--- src/rtl/song_pkg.sv ---
// Shared types and constants for the song player.
// Build option: SONG_GAP_EN adds the inter-note GAP state.
package song_pkg;

`ifdef SONG_GAP_EN
    typedef enum logic [2:0] {
        ST_IDLE   = 3'd0,
        ST_FETCH  = 3'd1,
        ST_PLAY   = 3'd2,
        ST_PAUSED = 3'd3,
        ST_GAP    = 3'd4
    } state_t;
`else
    typedef enum logic [1:0] {
        ST_IDLE   = 2'd0,
        ST_FETCH  = 2'd1,
        ST_PLAY   = 2'd2,
        ST_PAUSED = 2'd3
    } state_t;
`endif

    localparam int DEF_NOTE_W = 4;
    localparam int DEF_DUR_W  = 32;
    // Note code that means silence.
    localparam int NOTE_REST  = 0;
    // A table entry with this duration marks the end of a song.
    localparam int DUR_END    = 0;

endpackage

--- src/rtl/song_table_rom.sv ---
// Constant song tables with a registered read port: {song, idx} -> {note, dur}.
// Unlisted entries read as the end marker (rest, duration 0).
module song_table_rom
    import song_pkg::*;
#(
    parameter int SEL_W  = 2,
    parameter int IDX_W  = 6,
    parameter int NOTE_W = DEF_NOTE_W,
    parameter int DUR_W  = DEF_DUR_W
) (
    input  logic              clk,
    input  logic [SEL_W-1:0]  i_song,
    input  logic [IDX_W-1:0]  i_idx,
    output logic [NOTE_W-1:0] o_note,
    output logic [DUR_W-1:0]  o_dur
);

    function automatic logic [NOTE_W+DUR_W-1:0] ent(input int n, input int d);
        return {NOTE_W'(n), DUR_W'(d)};
    endfunction

    function automatic logic [NOTE_W+DUR_W-1:0] lookup(input int s, input int i);
        logic [NOTE_W+DUR_W-1:0] e;
        e = ent(NOTE_REST, DUR_END);
        case (s)
            0: case (i)
                0: e = ent(1, 3);
                1: e = ent(5, 2);
                default: ;
            endcase
            1: case (i)
                0: e = ent(1, 10);
                1: e = ent(0, 2);
                2: e = ent(3, 1);
                default: ;
            endcase
            2: case (i)
                0: e = ent(7, 1);
                1: e = ent(8, 1);
                2: e = ent(9, 1);
                default: ;
            endcase
            3: case (i)
                0: e = ent(2, 4);
                1: e = ent(4, 4);
                default: ;
            endcase
            default: ;
        endcase
        return e;
    endfunction

    // Registered table read; pure data, so no reset.
    always_ff @(posedge clk) begin
        {o_note, o_dur} <= lookup(int'(i_song), int'(i_idx));
    end

endmodule

--- src/rtl/song_sequencer.sv ---
// Song player: steps through the selected table, holding each note for its
// duration, with start/stop/pause, looping and an end-of-song pulse.
// Build option: SONG_GAP_EN inserts GAP_CYCLES of silence between notes.
module song_sequencer
    import song_pkg::*;
#(
    parameter int NUM_SONGS  = 4,
    parameter int MAX_NOTES  = 64,
    parameter int NOTE_W     = DEF_NOTE_W,
    parameter int DUR_W      = DEF_DUR_W,
`ifdef SONG_GAP_EN
    parameter int GAP_CYCLES = 100_000,
`endif
    localparam int SEL_W     = (NUM_SONGS > 1) ? $clog2(NUM_SONGS) : 1,
    localparam int IDX_W     = $clog2(MAX_NOTES)
) (
    input  logic              clk,
    input  logic              rst_n,
    input  logic              start,
    input  logic              stop,
    input  logic              pause,
    input  logic              loop_en,
    input  logic [SEL_W-1:0]  song_sel,
    output logic [NOTE_W-1:0] note,
    output logic              note_valid,
    output logic              note_on,
    output logic              busy,
    output logic              done,
    output logic [IDX_W-1:0]  cur_idx
);

    localparam logic [IDX_W-1:0]  LAST_IDX = IDX_W'(MAX_NOTES - 1);
    localparam logic [SEL_W:0]    SONGS_L  = (SEL_W + 1)'(NUM_SONGS);
    localparam logic [NOTE_W-1:0] REST_L   = NOTE_W'(NOTE_REST);
    localparam logic [DUR_W-1:0]  END_L    = DUR_W'(DUR_END);
`ifdef SONG_GAP_EN
    localparam int GAP_W = (GAP_CYCLES > 1) ? $clog2(GAP_CYCLES + 1) : 1;
    logic [GAP_W-1:0] r_gcnt, w_nxt_gcnt;
`endif

    state_t            r_state, r_res, w_nxt_state, w_nxt_res, w_st;
    logic [SEL_W-1:0]  r_song, w_nxt_song;
    logic [IDX_W-1:0]  r_idx, w_nxt_idx, w_rom_idx;
    logic [DUR_W-1:0]  r_cnt, w_nxt_cnt, w_cnt_cur;
    logic              r_load, w_nxt_load;   // current ROM output is an entry still to be started
    logic              r_eos, w_nxt_eos;     // last table slot consumed; next load ends the song
    logic              r_hold, w_nxt_hold;   // pending entry parked in r_held_* during a pause
    logic [NOTE_W-1:0] r_note, r_held_note, w_rom_note, w_ent_note;
    logic [DUR_W-1:0]  r_held_dur, w_rom_dur, w_ent_dur;
    logic              w_cap_note, w_cap_hold, w_end, w_expire;

    // FETCH reads the entry at r_idx; otherwise the next entry is prefetched
    // so consecutive notes follow with no bubble.
    assign w_rom_idx = (r_state == ST_FETCH) ? r_idx : r_idx + 1'b1;

    song_table_rom #(
        .SEL_W  (SEL_W),
        .IDX_W  (IDX_W),
        .NOTE_W (NOTE_W),
        .DUR_W  (DUR_W)
    ) u_rom (
        .clk    (clk),
        .i_song (r_song),
        .i_idx  (w_rom_idx),
        .o_note (w_rom_note),
        .o_dur  (w_rom_dur)
    );

    // PAUSED behaves as the state it interrupted once pause drops, so resume is seamless.
    assign w_st       = (r_state == ST_PAUSED) ? r_res : r_state;
    assign w_ent_note = r_hold ? r_held_note : w_rom_note;
    assign w_ent_dur  = r_hold ? r_held_dur  : w_rom_dur;
    assign w_end      = r_eos || (w_ent_dur == END_L);
    assign w_cnt_cur  = r_load ? (w_ent_dur - 1'b1) : r_cnt;
    assign w_expire   = (w_cnt_cur == '0);
    assign busy       = (r_state != ST_IDLE);
    assign cur_idx    = r_idx;

    // Next-state, counter and output decode; priority is stop > pause > expiry.
    always_comb begin
        w_nxt_state = r_state;
        w_nxt_res   = r_res;
        w_nxt_song  = r_song;
        w_nxt_idx   = r_idx;
        w_nxt_cnt   = r_cnt;
        w_nxt_load  = r_load;
        w_nxt_eos   = r_eos;
        w_nxt_hold  = r_hold;
`ifdef SONG_GAP_EN
        w_nxt_gcnt  = r_gcnt;
`endif
        w_cap_note  = 1'b0;
        w_cap_hold  = 1'b0;
        note        = REST_L;
        note_valid  = 1'b0;
        note_on     = 1'b0;
        done        = 1'b0;
        if (stop) begin
            w_nxt_state = ST_IDLE;
            w_nxt_idx   = '0;
            w_nxt_load  = 1'b0;
            w_nxt_eos   = 1'b0;
            w_nxt_hold  = 1'b0;
        end else begin
            case (w_st)
                ST_IDLE: begin
                    if (start) begin
                        w_nxt_song  = song_sel;
                        w_nxt_idx   = '0;
                        w_nxt_load  = 1'b0;
                        w_nxt_eos   = 1'b0;
                        w_nxt_hold  = 1'b0;
                        w_nxt_state = ST_FETCH;
                    end
                end
                ST_FETCH: begin
                    if ({1'b0, r_song} >= SONGS_L) begin
                        done        = 1'b1;
                        w_nxt_state = ST_IDLE;
                    end else begin
                        w_nxt_state = ST_PLAY;
                        w_nxt_load  = 1'b1;
                    end
                end
                ST_PLAY: begin
                    if (pause) begin
                        w_nxt_state = ST_PAUSED;
                        w_nxt_res   = ST_PLAY;
                        if (r_load && !r_hold) begin
                            w_cap_hold = 1'b1;
                            w_nxt_hold = 1'b1;
                        end
                    end else if (r_load && w_end) begin
                        if (loop_en) begin
                            w_nxt_state = ST_FETCH;
                        end else begin
                            done        = 1'b1;
                            w_nxt_state = ST_IDLE;
                        end
                        w_nxt_idx  = '0;
                        w_nxt_load = 1'b0;
                        w_nxt_eos  = 1'b0;
                        w_nxt_hold = 1'b0;
                    end else begin
                        note        = r_load ? w_ent_note : r_note;
                        note_valid  = 1'b1;
                        note_on     = r_load;
                        w_cap_note  = r_load;
                        w_nxt_state = ST_PLAY;
                        w_nxt_load  = 1'b0;
                        w_nxt_hold  = 1'b0;
                        if (w_expire) begin
`ifdef SONG_GAP_EN
                            if (r_idx == LAST_IDX) begin
                                w_nxt_idx  = r_idx + 1'b1;
                                w_nxt_load = 1'b1;
                                w_nxt_eos  = 1'b1;
                            end else begin
                                w_nxt_state = ST_GAP;
                                w_nxt_gcnt  = GAP_W'(GAP_CYCLES - 1);
                            end
`else
                            w_nxt_idx  = r_idx + 1'b1;
                            w_nxt_load = 1'b1;
                            w_nxt_eos  = (r_idx == LAST_IDX);
`endif
                        end else begin
                            w_nxt_cnt = w_cnt_cur - 1'b1;
                        end
                    end
                end
`ifdef SONG_GAP_EN
                // The prefetched next entry is visible here; if it is the end
                // marker the song ends now instead of sitting through a gap.
                ST_GAP: begin
                    if (pause) begin
                        w_nxt_state = ST_PAUSED;
                        w_nxt_res   = ST_GAP;
                    end else if (w_rom_dur == END_L) begin
                        if (loop_en) begin
                            w_nxt_state = ST_FETCH;
                        end else begin
                            done        = 1'b1;
                            w_nxt_state = ST_IDLE;
                        end
                        w_nxt_idx  = '0;
                        w_nxt_load = 1'b0;
                        w_nxt_eos  = 1'b0;
                        w_nxt_hold = 1'b0;
                    end else if (r_gcnt == '0) begin
                        w_nxt_state = ST_PLAY;
                        w_nxt_idx   = r_idx + 1'b1;
                        w_nxt_load  = 1'b1;
                    end else begin
                        w_nxt_state = ST_GAP;
                        w_nxt_gcnt  = r_gcnt - 1'b1;
                    end
                end
`endif
                default: w_nxt_state = ST_IDLE;
            endcase
        end
    end

    // Control state: state, resume target, song, index and counters.
    always_ff @(posedge clk or negedge rst_n) begin
        if (!rst_n) begin
            r_state <= ST_IDLE;
            r_res   <= ST_IDLE;
            r_song  <= '0;
            r_idx   <= '0;
            r_cnt   <= '0;
            r_load  <= 1'b0;
            r_eos   <= 1'b0;
            r_hold  <= 1'b0;
`ifdef SONG_GAP_EN
            r_gcnt  <= '0;
`endif
        end else begin
            r_state <= w_nxt_state;
            r_res   <= w_nxt_res;
            r_song  <= w_nxt_song;
            r_idx   <= w_nxt_idx;
            r_cnt   <= w_nxt_cnt;
            r_load  <= w_nxt_load;
            r_eos   <= w_nxt_eos;
            r_hold  <= w_nxt_hold;
`ifdef SONG_GAP_EN
            r_gcnt  <= w_nxt_gcnt;
`endif
        end
    end

    // Entry data: note being held, and an entry parked while paused before it started.
    always_ff @(posedge clk) begin
        if (w_cap_note) begin
            r_note <= w_ent_note;
        end
        if (w_cap_hold) begin
            r_held_note <= w_rom_note;
            r_held_dur  <= w_rom_dur;
        end
    end

endmodule

--- config.mk ---
export PLATFORM = asap7
export DESIGN_NAME = song_sequencer
export DESIGN_NICKNAME = d
export VERILOG_FILES = /design/src/rtl/song_pkg.sv /design/src/rtl/song_table_rom.sv /design/src/rtl/song_sequencer.sv
export SDC_FILE = /design/constraint.sdc
export NUM_CORES = 1
export LEC_CHECK = 0
export BUFFER_PORTS_ARGS = -buffer_cell BUFx2_ASAP7_75t_R
export CAP_MARGIN = 30
export CORE_MARGIN = 1
export CORE_UTILIZATION = 35
export CORNER = TC
export DETAILED_ROUTE_END_ITERATION = 16
export PLACE_DENSITY = 0.63
export SYNTH_ARGS = -nofsm -noshare
export SYNTH_HDL_FRONTEND = slang
export SYNTH_HIERARCHICAL = 1
export SYNTH_MINIMUM_KEEP_SIZE = 0
export SYNTH_SLANG_ARGS = --single-unit
--- constraint.sdc ---
# times in ps, capacitances in fF
create_clock -name clk -period 580 [get_ports clk]
set_input_delay 29 -clock clk [delete_from_list [all_inputs] [get_ports clk]]
set_output_delay 29 -clock clk [all_outputs]
set_load 5 [all_outputs]
-- Yosys cells after proc, flatten, opt, wreduce, memory -nomap -nowiden
Cells that the tools add are included.
- output and inout port bits: 14
- word-level logic and storage cells: 111
- memory bits (writable): 0
- memories kept: 0
- input port bits: 8
- latch bits: 0
- bits in registers: 122
- memory bits (read-only): 0
- order comparisons: 0
- equality and inequality tests: 14
- reductions and logical operators: 18
- muxes and demuxes: 59
- $mul: 0
- add/subtract/negate cells: 3
- shift operators: 0
- divide/modulo/power cells: 0
- bitwise operators: 4
- operators with widths (cell ; number):
    $pmux W36 S4 ; 1
    $pmux W35 S2 ; 2
    $pmux W36 S3 ; 1
    $pmux W34 S3 ; 1
    $logic_not A32 Y1 ; 2
    $mux W32 ; 2
    $sub A32 B1 Y32 const B ; 2
    $mux W6 ; 6
    $mux W1 ; 30
    $mux W4 ; 6
    $pmux W6 S2 ; 1
    $reduce_and A3 Y1 ; 4
    $mux W2 ; 5
    $eq A2 B2 Y1 const B ; 4
    $ne A4 B4 Y1 const B ; 2
    $add A6 B1 Y6 const B ; 1
    $eq A2 B1 Y1 const B ; 3
    $eq A6 B1 Y1 const B ; 1
    $eq A6 B2 Y1 const B ; 1
    $eq A6 B6 Y1 const B ; 1
    $logic_not A6 Y1 ; 1
    $ne A3 B3 Y1 const B ; 2
    $pmux W2 S3 ; 1
    $reduce_and A5 Y1 ; 1
    other kinds (11) ; 17

-- Depth between registers and ports, before layout
Gate-level depths: netlist of run 1.
- depth in word-level cells: 9
- mapped depth: 15
- mapped depth without buffers: 12

-- Hierarchy
The synthesis of run 1 kept the hierarchy.
- modules (own cells, without submodules) (module ; area an instance (sq um) ; seq. area each (sq um) ; instances ; cells an instance):
    song_sequencer ; 101.929 ; 29.102 ; 1 ; 821
    song_table_rom ; 7.436 ; 2.333 ; 1 ; 73

-- Least setup slack after synthesis of run 1
OpenSTA, ideal clock, no wires.
- kind: reg2reg
- start: reg r_hold
- end: reg r_idx[0], in the netlist cur_idx[0]
- setup slack: 45.0 ps
- cell stages (with the launch flop): 15
- setup time: 28.6 ps
- arrival time: 506.3 ps
- path buffers: 4
- clock period less this slack: 535.0 ps
- required time: 551.4 ps
- path through: DFFASRHQNx1 BUFx6f INVx3 OR4x1 BUFx3 AO221x1 OR5x1 OR4x1 AO31x2 OR4x1 OR5x1 BUFx6f BUFx4f OA21x2 AOI21x1
- longest elaborated chain between the ends: 8
- elaborated cells on any way between the ends: 13
- those cells by class: add/sub: 1; eq/ne: 1; mux: 6; reduce/logical: 5
- ends and longest elaborated chain (what ; RTL line ; source):
    start, declared ; song_sequencer.sv:47 ; logic r_hold, w_nxt_hold;
    start signal, assigned ; song_sequencer.sv:227 ; r_hold <= w_nxt_hold;
    $mux W32 (*) ; song_sequencer.sv:72 ; assign w_ent_dur = r_hold ? r_held_dur : w_rom_dur;
    branches (longest 7 deep; another with $sub A32 B1 Y32) ; - ;
    end signal, assigned ; song_sequencer.sv:223 ; r_idx <= w_nxt_idx;
    end, declared ; song_sequencer.sv:43 ; logic [IDX_W-1:0] r_idx, w_nxt_idx, w_rom_idx;
Every way passes the cells marked *. The select of a mux whose other input is x is not followed.
A chain may end at the register's enable or synchronous reset.

-- Worst setup path in the final report of run 1
- start: reg r_hold
- end: reg r_idx[2], in the netlist cur_idx[2]
The elaborated chain is that of the path after synthesis.

==> impl_metrics.toml, run 1 <==
[synth]
netlist.area_leader.share_pct = 15.94
syn_inst = 894
synthTopCellsByArea = "DFFASRHQNx1 16%, DFFHQNx1 13%, AO21x1 8.1%"
ys_seq_area_share_pct = 28.74
ys_top_cells_by_count = "101 x AO21x1, 74 x NOR2x1, 71 x BUFx2"
synth_warnings = 33
ys_ff_latch = 94
synth_cell_types = 42
syn_area_sq_um = 109.4
async_flop_share_pct = 48.94
syn_avg_cell_area_sq_um = 0.1223
synth_flop_cell = "DFFHQNx1"
yosysTopAreaCell = "DFFASRHQNx1"
synth.most_common_cell = "AO21x1"

[critical_path]
regToRegSetupSlack_ps = 5
worstPathMaxFanout = 30
cp_num_buf_inv = 4
reg2reg_from = "r_hold$_DFFE_PN0P_"
cp-end-kind = "flip-flop"
crit_family = "simple AND/OR/NAND/NOR gates"
worst_ep_required_time_ps = 629
timing.rr.end = "cur_idx[2]$_DFFE_PN0P_"
crit_start = "r_hold$_DFFE_PN0P_"
path_class = "reg -> reg"
arrival_ps = 624
startpoint_type = "flip-flop"
cp_cell_sequence = "BUFx6f > BUFx6f > OAI21x1 > OR4x1 > OR5x1 > BUFx6f > OR4x1 > AO31x2 > OR4x1 > OR5x1 > BUFx6f > OR2x2 > OAI22x1"
reg2reg_depth = 13
path_common_cell = "BUFx6f"
cp_slowest_cell = "DFFASRHQNx1"
cp_slowest_stage_delay_ps = 70

[placed_design]
dpl.hpwl_um = 1685
placed_area_sq_um = 114.4
gp_congestion = 0.5826
numPortBuffers = 21
dpl.cell_count = 1063

[power_and_ir_drop]
vdd_drop_max_uv = 1744
p_sw_uw = 390.5
power.internal_uw = 638.0
p_per_area_mw_per_mm2 = 8706
power_frac_clock_pct = 13.4
p_seq_share_pct = 37.9
p_leak_uw = 0.08937
switching_share_pct = 37.96
power.share.combinational_pct = 48.7

[finish]
layout.nets = 967
finalInstanceArea_sq_um = 118.1
utilization_pct = 38.24
nFillCells = 1509
stdcell_count = 1094
multi_input_area_sq_um = 68.79
area_delta_synth_final_pct = 8.025
regArea_sq_um = 31.43
diodes = 0
drive_gt1_share_pct = 25.00

[routing]
routed_wl_um = 2226
drt-pass1-iter-count = 4
ant_nets = 0
dr.first_iter.drc_count = 177
vias_per_cell = 7.385
wl_per_cell_um = 2.035
vias = 8079
route.detailed.drc = 0

[floorplanning]
die-area_sq_um = 387.1
pin_count = 22
start_util_pct = 35.40
die_w_um = 19.68
die_h_um = 19.68
std_cell_rows = 65
core_sq_um = 309.0

[clock_network]
cts_buffers = 9
clockRootBuffer = "BUFx4"
ctsHtreeMaxLevel = 3
cts_tree = "done"
clock-sinks = 94
clk_latency_ps = 68
ctsLongestPathBuffers = 2
path_clk_slew_ps = 29

[sta]
fin_crit_sh_pct = 99.10
layout_min_cycle_time_ps = 574.8
hold_viol_final = 0
fin_skew_ps = 5.513
fin_hold_ws_ps = 6.326
max_freq_ghz = 1.740
drv_slew = 0
final.setup.tns_ps = 0
finalSetupViolations = 0
slew-limit-headroom_pct = 29.29
tightest_slew_ps = 226.3
rsz0062_at_grt = "no"

[global_route]
grt_usage_pct = 7.027
grt_first_pass_wirelength_um = 3559
gr-total-overflow = 0
grt_max_degree = 73
grt_pass1_vias = 7030

[run]
max-cap-violations = 0

[min_path]
hold_path.class = "in -> async"

[status]
run_status = "complete, no violations"
-- final cells by class --
class | instances | area share, %
clock buffers | 13 | 1.678
clock inverters | 3 | 0.2221
inverters | 70 | 2.666
multi-input cells | 649 | 58.23
flip-flops and latches | 94 | 26.61
well taps | 130 | 3.209
tie cells | 74 | 2.740
repair buffers | 61 | 4.653
-- per-stage QoR --
stage                     power (uW)  worst slack, ps
after global routing            1067           0.9524
after detailed placement       892.4            18.37
after global placement         889.6            23.06
after CTS                       1028           0.7044
after floorplan                839.5            45.03
final                           1029            5.226
-- worst max path at each step --
stage / end / depth (start not counted)
global placement: r_eos$_DFFE_PN0P_ / 12
floorplan: cur_idx[0]$_DFFE_PN0P_ / 14
global route: cur_idx[2]$_DFFE_PN0P_ / 13
CTS: note[3] / 12
finish: cur_idx[2]$_DFFE_PN0P_ / 13
detailed placement: r_eos$_DFFE_PN0P_ / 13
-- metal layers --
| metal | global-route usage [%] | vias to the layer above | routed length (um) |
|---|---|---|---|
| M7 | 0 | - | 0 |
| M6 | 0 | 0 | 0 |
| M5 | 1.658 | 0 | 45 |
| M4 | 1.223 | 42 | 142 |
| M3 | 13.20 | 369 | 1039 |
| M2 | 18.11 | 4449 | 998 |
| M1 | - | 3219 | - |
-- worst register-to-register path, delay by kind of cell (launching register included) --
| family | cells | stage delay, ps |
|---|---|---|
| buffers and inverters | 4 | 129 |
| AOI/OAI and AO/OA | 3 | 65 |
| and+or+nand+nor | 6 | 293 |
| DFF | 1 | 70 |
-- logic make-up (layout without fill, tap and decap cells) --
group	Yosys count	in the layout	synth area share, %
other cells	2	74	0.07999
flops	94	94	28.74
xor+xnor	32	32	4.693
buf+inv	149	147	8.452
simple gates	357	357	30.60
compound gates	260	260	27.44
-- repair_timing --
item                                    4_1_cts  5_1_grt
setup buffers                                 2        3
endpoints found under the setup margin        6       13
resized for setup                             1        4
hold buffers                                 10        0
endpoints found under the hold margin         8        0
pin swaps                                     1        3
-- sequential cells by signal, indices dropped and copies added, names as in the netlist --
| register | flops |
|---|---|
| u_rom/o_note | 4 |
| r_eos | 1 |
| r_held_dur | 32 |
| r_state | 2 |
| cur_idx | 6 |
| r_song | 2 |
| u_rom/o_dur | 4 |
| r_load | 1 |
| r_res | 1 |
| r_cnt | 32 |
| r_hold | 1 |
| r_held_note | 4 |
| r_note | 4 |
-- cells in the final DEF, fill, tap and decap left out, drive strengths merged, types with 28 or more instances in the layout --
master	instances
AND2	41
AND3	50
AND4	28
AO21	101
AOI21	28
BUF	74
DFFASRHQN	46
DFFHQN	48
INV	73
NAND2	55
NOR2	74
OA21	41
OR3	41
TIEHI	46
TIELO	28
-- power groups by stage --
stage	sequential [uW]	clock (uW)	combinational (uW)
after floorplan	387	0	452
after global placement	398	0	492
final	390	138	501
after CTS	390	140	498
after global routing	395	146	525
after detailed placement	397	0	495
Note: power is estimated with default switching activity, not from simulation.
==> run 2, diff against run 1 <==
--- a/config.mk
+++ b/config.mk
@@ -10,10 +10,9 @@
 export CORE_MARGIN = 1
 export CORE_UTILIZATION = 35
 export CORNER = TC
+export CTS_CLUSTER_DIAMETER = 25
 export DETAILED_ROUTE_END_ITERATION = 16
-export PLACE_DENSITY = 0.63
+export PLACE_DENSITY = 0.64
 export SYNTH_ARGS = -nofsm -noshare
 export SYNTH_HDL_FRONTEND = slang
-export SYNTH_HIERARCHICAL = 1
-export SYNTH_MINIMUM_KEEP_SIZE = 0
 export SYNTH_SLANG_ARGS = --single-unit
==> run 2 against run 1 <==
The run now ends with hold timing unresolved. Combinational power is 23% lower. Sequential power is 32% lower. First-iteration DRC count down 19%. Critical path depth fell by 5.
==> impl_metrics.toml, run 2 <==
[finish]
diodes = 0
top_register = "r_cnt"
area_delta_synth_final_pct = 10.73
utilization_pct = 39.76
largest_reg_flops = 32
finalInstanceArea_sq_um = 70.73
multi_input_area_sq_um = 36.28
mostFrequentLayoutCell = "AO21x1"
regArea_sq_um = 23.27
stdcell_count = 647
layout_common_cells = "51 x AO21x1, 46 x AND2x2, 46 x DFFASRHQNx1, 46 x TIEHIx1, 35 x INVx1"
nFillCells = 849
drive_gt1_share_pct = 30.60
layout.nets = 552

[clock_network]
path_clk_slew_ps = 22
ctsLongestPathBuffers = 2
cts_setup_buffers = 0
cts_buffers = 9
clk_latency_ps = 65
cts_tree = "done"
ctsHtreeMaxLevel = 3
clockRootBuffer = "BUFx4"
clock-sinks = 66

[sta]
tightest_slew_ps = 237.8
max_freq_ghz = 2.003
drv_slew = 0
final.setup.tns_ps = 0
fin_hold_ws_ps = -9.143
hold_viol_final = 8
fin_skew_ps = 4.698
slew-limit-headroom_pct = 25.68
fin_crit_sh_pct = 86.07
finalSetupViolations = 0
rsz0062_at_grt = "no"
layout_min_cycle_time_ps = 499.2

[synth]
ys_top_cells_by_count = "51 x AO21x1, 46 x AND2x2, 46 x DFFASRHQNx1"
synthTopCellsByArea = "DFFASRHQNx1 27%, DFFHQNx1 9.1%, AO21x1 7.0%"
netlist.area_leader.share_pct = 27.30
synth_warnings = 1
syn_inst = 485
syn_area_sq_um = 63.88
ys_ff_latch = 66
synth_cell_types = 40
syn_avg_cell_area_sq_um = 0.1317
yosysTopAreaCell = "DFFASRHQNx1"
async_flop_share_pct = 69.70
ys_seq_area_share_pct = 36.43
synth_flop_cell = "DFFASRHQNx1"
synth.most_common_cell = "AO21x1"

[status]
violations = "hold timing"
run_status = "complete, but fails checks"

[global_route]
grt_first_pass_wirelength_um = 2036
grt_usage_pct = 6.469
grt_pass1_vias = 4167
gr-total-overflow = 0
grt_max_degree = 50

[placed_design]
placed_area_sq_um = 68.22
dpl.cell_count = 627
gp_congestion = 0.5543
dpl.hpwl_um = 911.2
numPortBuffers = 21

[routing]
drt-pass1-iter-count = 3
vias = 4646
wl_m4_um = 95
ant_nets = 0
route.detailed.drc = 0
routed_wl_um = 1252
vias_per_cell = 7.181
wl_per_cell_um = 1.935
wl_m2_um = 505
dr.first_iter.drc_count = 144
dr_wl_m3_um = 626

[critical_path]
worstPathMaxFanout = 25
cp-end-kind = "flip-flop"
arrival_ps = 545
path_class = "reg -> reg"
startpoint_type = "flip-flop"
worst_ep_required_time_ps = 626

[floorplanning]
std_cell_rows = 49
pin_count = 22
start_util_pct = 35.91
die_h_um = 15.51
die-area_sq_um = 240.5
core_sq_um = 177.9
die_w_um = 15.51

[min_path]
hold_path.class = "in -> async"

[power_and_ir_drop]
p_per_area_mw_per_mm2 = 10910
finalPower_uw = 771.4
vdd_drop_max_uv = 2609
p_leak_uw = 0.05456

[run]
max-cap-violations = 0
## run 2: cell types whose count changed after synthesis, moves of 28 or more
cell and delta:
NOR2x1 -56, INVx1 -33, DFFHQNx1 -28, AO21x1 -50, BUFx2 -53, NAND2x1 -30
## run 2: cells by family (layout without fill, tap and decap cells)
logic type      Yosys count  in the layout  share of synthesized area [%]
compound gates          166            166                          28.46
xor+xnor                  6              6                          1.507
buf+inv                  65             84                          6.711
flops                    66             66                          36.43
other cells               1             46                        0.06848
simple gates            181            181                          26.82
## run 2: where the power goes
group	switching [uW]	internal, uW	total [uW]	leakage, uW
Clock	52.9	67.2	120	0.00298
Sequential	58.3	207	266	0.0124
Combinational	204	182	386	0.0392
## run 2: worst paths after layout
| kind | from | end | slack, ps | depth (start not counted) |
|---|---|---|---|---|
| min in group clk | stop | r_res[1]$_DFFE_PN0P_ | 6 | 3 |
| max reg2reg | r_hold$_DFFE_PN0P_ | r_cnt[22]$_DFFE_PN0P_ | 81 | 8 |
| max | r_hold$_DFFE_PN0P_ | r_cnt[22]$_DFFE_PN0P_ | 81 | 8 |
| min reg2reg | r_held_dur[3]$_DFFE_PP_ | r_held_dur[3]$_DFFE_PP_ | 52 | 1 |
| min | rst_n | r_cnt[10]$_DFFE_PN0P_ | -9 | 1 |
| max in group asynchronous | rst_n | r_cnt[9]$_DFFE_PN0P_ | 526 | 1 |
## run 2: critical path: stages (launching register included)
cell and delay [ps]:
DFFASRHQNx1 96, INVx3 37, AO32x1 66, AO21x2 52, AO21x1 33, OR3x2 46, OA21x2 60, OA211x2 66
AOI21x1 13
## run 2: final cells by class
type / count / area share, %
tie: 46 / 2.845
clock inverter: 4 / 0.4947
tap: 98 / 4.040
multi-input combinational: 353 / 51.29
timing repair buffer: 32 / 3.525
inverter: 36 / 2.268
clock buffer: 12 / 2.639
sequential: 66 / 32.90
## run 2: metrics by stage
step,hold WS [ps],setup slack [ps]
3_5_place_dp,52.62,87.39
2_1_floorplan,7.837,198.5
3_3_place_gp,52.54,94.62
5_1_grt,1.460,67.42
6_report,-9.143,80.82
4_1_cts,1.867,86.23
## run 2: per-layer routing
layer  vias up  share of wire [%]  GRT usage, %
M2        2602                 40         14.67
M7           -                  0             0
M5           0                1.9         1.889
M6           0                  0             0
M1        1795                  -             -
M4          23                7.6         2.110
M3         226                 50         12.84
## run 2: timing repair
| item | 4_1_cts | 5_1_grt |
|---|---|---|
| hold buffers | 4 | 0 |
| resized for setup | 0 | 0 |
| endpoints found under the hold margin | 2 | 0 |
